--- src/rtl/mp_layer_scheduler.sv ---
// rtl/mp_layer_scheduler.sv - timestep/channel/synapse sequencer for one spiking FC layer
module mp_layer_scheduler #(
  parameter int OUTPUT_CHANNEL_NUM = 256,
  parameter int INPUT_LEN          = 64,
  parameter int TIMESTEPS          = 8,
  parameter int DRAIN_CYCLES       = 3,
  parameter int CH_W               = 8,
  parameter int IN_W               = 16
) (
  input  logic            clk_i,
  input  logic            rstn_i,
  input  logic            start_i,
  input  logic            abort_i,
  input  logic            stall_i,
  output logic            syn_valid_o,
  output logic [IN_W-1:0] syn_addr_o,
  output logic [CH_W-1:0] channel_num_o,
  output logic            mp_ready_o,
  output logic            output_num_switch_pe_o,
  output logic [3:0]      timestep_o,
  output logic            timestep_done_o,
  output logic            busy_o,
  output logic            done_o
);

  typedef enum logic [1:0] {
    S_IDLE  = 2'd0,
    S_RUN   = 2'd1,
    S_DRAIN = 2'd2,
    S_DONE  = 2'd3
  } state_e;

  localparam logic [IN_W-1:0] ADDR_LAST  = IN_W'(INPUT_LEN - 1);
  localparam logic [CH_W-1:0] CH_LAST    = CH_W'(OUTPUT_CHANNEL_NUM - 1);
  localparam logic [3:0]      TS_LAST    = 4'(TIMESTEPS - 1);
  localparam logic [7:0]      DRAIN_LAST = 8'(DRAIN_CYCLES - 1);

  state_e          state_q, state_d;
  logic            syn_valid_q, syn_valid_d;
  logic [IN_W-1:0] syn_addr_q, syn_addr_d;
  logic [CH_W-1:0] channel_q, channel_d;
  logic [3:0]      timestep_q, timestep_d;
  logic            strobe_q, strobe_d;
  logic            ts_done_q, ts_done_d;
  logic            mp_ready_q, mp_ready_d;
  logic            busy_q, busy_d;
  logic            done_q, done_d;
  logic [7:0]      drain_cnt_q, drain_cnt_d;

  // The cycle on display is the final strobe of the whole inference.
  logic last_strobe;
  assign last_strobe = strobe_q && (channel_q == CH_LAST) && (timestep_q == TS_LAST);

  // State and output registers; every output is driven straight from a flop.
  always_ff @(posedge clk_i or negedge rstn_i) begin
    if (!rstn_i) begin
      state_q     <= S_IDLE;
      syn_valid_q <= 1'b0;
      syn_addr_q  <= '0;
      channel_q   <= '0;
      timestep_q  <= '0;
      strobe_q    <= 1'b0;
      ts_done_q   <= 1'b0;
      mp_ready_q  <= 1'b0;
      busy_q      <= 1'b0;
      done_q      <= 1'b0;
      drain_cnt_q <= '0;
    end else begin
      state_q     <= state_d;
      syn_valid_q <= syn_valid_d;
      syn_addr_q  <= syn_addr_d;
      channel_q   <= channel_d;
      timestep_q  <= timestep_d;
      strobe_q    <= strobe_d;
      ts_done_q   <= ts_done_d;
      mp_ready_q  <= mp_ready_d;
      busy_q      <= busy_d;
      done_q      <= done_d;
      drain_cnt_q <= drain_cnt_d;
    end
  end

  // Next-state and next-output logic; counters advance from the values currently on display.
  always_comb begin
    state_d     = state_q;
    syn_valid_d = 1'b0;
    syn_addr_d  = syn_addr_q;
    channel_d   = channel_q;
    timestep_d  = timestep_q;
    strobe_d    = 1'b0;
    ts_done_d   = 1'b0;
    mp_ready_d  = 1'b0;
    busy_d      = 1'b0;
    done_d      = 1'b0;
    drain_cnt_d = drain_cnt_q;

    if (abort_i) begin
      state_d     = S_IDLE;
      syn_addr_d  = '0;
      channel_d   = '0;
      timestep_d  = '0;
      drain_cnt_d = '0;
    end else begin
      unique case (state_q)
        S_IDLE: begin
          if (start_i) begin
            state_d     = S_RUN;
            syn_valid_d = 1'b1;
            syn_addr_d  = '0;
            channel_d   = '0;
            timestep_d  = '0;
            strobe_d    = (ADDR_LAST == '0);
            ts_done_d   = (ADDR_LAST == '0) && (CH_LAST == '0);
            mp_ready_d  = 1'b1;
            busy_d      = 1'b1;
          end
        end

        S_RUN: begin
          busy_d = 1'b1;
          if (last_strobe) begin
            // Everything has been issued; a stall here has nothing left to hold.
            state_d     = S_DRAIN;
            drain_cnt_d = '0;
          end else if (stall_i) begin
            mp_ready_d = 1'b1;
          end else begin
            mp_ready_d  = 1'b1;
            syn_valid_d = 1'b1;
            if (syn_addr_q == ADDR_LAST) begin
              syn_addr_d = '0;
              if (channel_q == CH_LAST) begin
                channel_d  = '0;
                timestep_d = timestep_q + 4'd1;
              end else begin
                channel_d = channel_q + CH_W'(1);
              end
            end else begin
              syn_addr_d = syn_addr_q + IN_W'(1);
            end
            strobe_d  = (syn_addr_d == ADDR_LAST);
            ts_done_d = (syn_addr_d == ADDR_LAST) && (channel_d == CH_LAST);
          end
        end

        S_DRAIN: begin
          if (drain_cnt_q == DRAIN_LAST) begin
            state_d = S_DONE;
            done_d  = 1'b1;
          end else begin
            busy_d      = 1'b1;
            drain_cnt_d = drain_cnt_q + 8'd1;
          end
        end

        S_DONE: begin
          state_d = S_IDLE;
        end

        default: begin
          state_d = S_IDLE;
        end
      endcase
    end
  end

  assign syn_valid_o            = syn_valid_q;
  assign syn_addr_o             = syn_addr_q;
  assign channel_num_o          = channel_q;
  assign mp_ready_o             = mp_ready_q;
  assign output_num_switch_pe_o = strobe_q;
  assign timestep_o             = timestep_q;
  assign timestep_done_o        = ts_done_q;
  assign busy_o                 = busy_q;
  assign done_o                 = done_q;

endmodule

--- config.mk ---
export PLATFORM = asap7
export DESIGN_NAME = mp_layer_scheduler
export DESIGN_NICKNAME = d
export VERILOG_FILES = /design/src/rtl/mp_layer_scheduler.sv
export SDC_FILE = /design/constraint.sdc
export NUM_CORES = 1
export LEC_CHECK = 0
export ABC_AREA = 1
export ABC_CLOCK_PERIOD_IN_PS = 730
export BUFFER_PORTS_ARGS = -buffer_cell BUFx3_ASAP7_75t_R
export CAP_MARGIN = 30
export CORE_MARGIN = 1.2
export CORE_UTILIZATION = 30
export CORNER = TC
export CTS_CLUSTER_DIAMETER = 25
export DETAILED_ROUTE_END_ITERATION = 12
export MAX_ROUTING_LAYER = M5
export PLACE_DENSITY = 0.5
export SYNTH_ARGS = -nofsm -noshare
export SYNTH_HDL_FRONTEND = slang
export SYNTH_SLANG_ARGS = --single-unit
--- constraint.sdc ---
# times in ps, capacitances in fF
create_clock -name clk_i -period 730 [get_ports clk_i]
set_clock_uncertainty 10 [all_clocks]
set_input_delay 73 -clock clk_i [delete_from_list [all_inputs] [get_ports clk_i]]
set_output_delay 73 -clock clk_i [all_outputs]
set_load 2 [all_outputs]
==> key figures <==
Layout
  – Final Util: a little over a third
  – Register area: ~17 sq um
  – Multi-input gate area: 25.12 sq um
  – Fill cells: 772
  – Area Overhead vs Synth: 16.15%
  – Final Net Count: 428
  – # diodes: 0
  – Proportion of layout cells with a drive suffix above 1: approximately 30%

Power and ir drop
  – Maximum vdd drop: 0.001005 V
  – Cell Pwr Density: 2416 mW/mm^2
  – Leak pwr: around 0.042 uW

Global route
  – Largest net degree at the start of global routing: between 40 and 50
  – GRT Overall Usage: 6.686%
  – Global route overflow: 0
  – First-pass GRT wire length: around 1400 um
  – Vias in the first global route: roughly 2,900

Logic synthesis
  – Synth area leader: DFFASRHQNx1
  – Synth top area share: roughly 37%
  – Syn avg cell area: 0.1320 sq um
  – Cells after synthesis: 346
  – Top cells by area, synth: DFFASRHQNx1, NOR2x1, NAND2x1, OAI21x1, XOR2x2
  – Seq/Total Area, Yosys: 36.51%
  – Syn. warnings: 1
  – Mapped Area: around 46 sq um
  – #FFs+latches synth: between 40 and 50
  – Count of cell types in the netlist: 32

Placement
  – Final HPWL DP: 676.2 um
  – Port Buffers: 38
  – Routability Congestion: 0.5775

STA
  – Slew @ Worst Pin: 138.5 ps
  – Fin crit period: around 400 ps
  – Final period utilization: 53.46%
  – Fin Setup TNS: 0 ps
  – Fmax: 2563 MHz
  – Hold Vio Cnt, Final: 0
  – Final Slew Violations: 0
  – Rel. slew slack: 56.72%
  – Endpoints failing setup: 0
  – RSZ-0062 raised after global routing: false
  – Worst hold margin: approximately 21 ps

Route
  – Avg WL per Cell: 1.693 um
  – Via/cell ratio: 5.837
  – 1st-iter DRT viols: 46
  – Drt pass-1 iters: 4
  – Residual DRC count: 0
  – Routed vias: 3,000
  – Drt total wl: between 800 and 900 um
  – Routed Antenna Nets: 0

Clocking
  – CTS Hold Buffers Added: 0
  – Htree depth: 2
  – CTS tree: built
  – CTS clk-pin slew, worst paths: 26 ps
  – Sink Count: 44
  – Clk buf depth: 2
  – Setup Fix Bufs, Post-CTS: 0
  – Clock network latency to the later pin of the worst-skew pair: 58 ps
  – Clk root buf: BUFx4
  – CTS resizes: 0
  – CTS buffer count: 5

Floorplanning
  – Initial core utilization: 30.67%
  – Core area: 148.9 sq um
  – Row Count: 45
  – Die H: roughly 15 um
  – Die Wd: 14.74 um
  – # IOs: 39
  – Die Area: 217.2 sq um

Critical path
  – Critical path arrival: between 400 and 500 ps
  – Launching point of the worst reg2reg path: channel_num_o[1]
  – Most used cell, CP: OAI21x1
  – Crit path max-delay cell type: DFFASRHQNx1
  – CP cell instances: NOR3x2 > NAND3x2 > OAI21x1 > OAI21x1 > NOR2x2 > INVx2 > AOI21x1 > NOR2x1
  – CP startpoint kind: flip-flop
  – CP endpoint kind: flip-flop
  – Slack of the worst reg-to-reg path: around 340 ps
  – Critical path class: reg2reg
  – Slowest stage delay, CP: 90 ps
  – Worst Path Max Fanout: 27
  – Worst r2r path cells: 8
  – Worst reg2reg path endpoint: syn_addr_o[2]
  – Required time worst endpoint: approximately 760 ps

Min path
  – Worst min path class: in2async

Run
  – Max cap viols: 0

Status
  – Outcome: completed
[sequential cells by signal, indices dropped and copies added (netlist names)]
register	count
busy_o	1
channel_num_o	8
done_o	1
drain_cnt_q	8
mp_ready_o	1
output_num_switch_pe_o	1
state_q	2
syn_addr_o	16
syn_valid_o	1
timestep_done_o	1
timestep_o	4
[how the worst max path moves through the flow]
stage | cells after the start | from | to
global placement | 8 | syn_addr_o[0] | syn_addr_o[14]
floorplan | 11 | syn_addr_o[4] | timestep_done_o
detailed placement | 8 | channel_num_o[1] | syn_addr_o[2]
global route | 8 | channel_num_o[1] | syn_addr_o[2]
finish | 8 | channel_num_o[1] | syn_addr_o[2]
CTS | 8 | channel_num_o[1] | syn_addr_o[2]
[layout by cell type (no fill, tap or decap), types with 2 or more instances in the layout]
master	count
OR2x2	2
NAND2x1	32
AO21x2	3
OR3x1	6
NOR2x1	41
AOI21x1	10
OAI22x1	3
NOR3x1	5
BUFx3	38
INVx2	2
AND3x1	8
NAND2x2	4
BUFx4	5
OR4x1	2
NAND3x1	5
AND2x2	24
AO21x1	13
TIEHIx1	44
INVx1	58
INVx3	3
DFFASRHQNx1	44
OA21x2	10
AO22x2	10
NOR2x2	3
OAI21x1	23
AO22x1	6
XOR2x2	16
[per-layer routing]
layer | up-vias | wire [um] | track usage, %
M1 | 1202 | - | -
M2 | 1669 | 374 | 11.67
M3 | 103 | 414 | 10.11
M4 | 26 | 56 | 1.680
M5 | 0 | 26 | 1.581
M6 | 0 | 0 | -
M7 | - | 0 | -
[worst max-delay path: cells and delay by family (launching register included)]
kind	cells	cell delay (ps)
AOI/OAI and AO/OA	3	78
buffers and inverters	1	55
DFF	1	90
and+or+nand+nor	4	133
[synthesized netlist by cell type (all sizes together)]
master	count
OA21	10
BUF	11
OR3	6
XOR2	16
NAND3	6
INV	60
AO21	16
OR4	2
AND2	25
DFFASRHQN	44
OAI22	3
OA211	1
AOI21	10
TIEHI	1
AO22	16
NAND2	36
NOR2	44
OAI21	23
NOR3	6
OR2	2
AND3	8
[stage by stage]
step           setup WS, ps  total power [uW]  cell area, sq um  cells
6_report              339.8             128.2             53.06    514
5_1_grt               321.3             134.4             53.06    514
4_1_cts               340.0             130.0             53.06    514
3_5_place_dp          339.5             90.57             52.33    506
3_3_place_gp          346.9             90.43             52.33    506
2_1_floorplan         421.9             84.31             47.56    389
[area by class of cell]
cell class | count | share of cell area, %
Multi-Input combinational cell | 230 | 47.35
Sequential cell | 44 | 31.44
Timing Repair Buffer | 38 | 6.265
Inverter | 60 | 5.001
Tap cell | 90 | 4.946
Tie cell | 44 | 3.627
Clock buffer | 5 | 0.9618
Clock inverter | 3 | 0.4122
[logic make-up after synthesis]
family,after synthesis,share of synthesized area [%]
AOI/OAI and AO/OA,79,19.95
other,1,0.09575
buffers and inverters,71,8.395
xor gates and xnor gates,16,5.618
and+or+nand+nor,135,29.43
DFF,44,36.51
[power breakdown]
group	switching, uW	internal, uW
logic	25.2	13.1
registers	4.68	45.6
clock network	25.4	14.2
total	55.3	72.9
(Power assumes the default switching activity.)
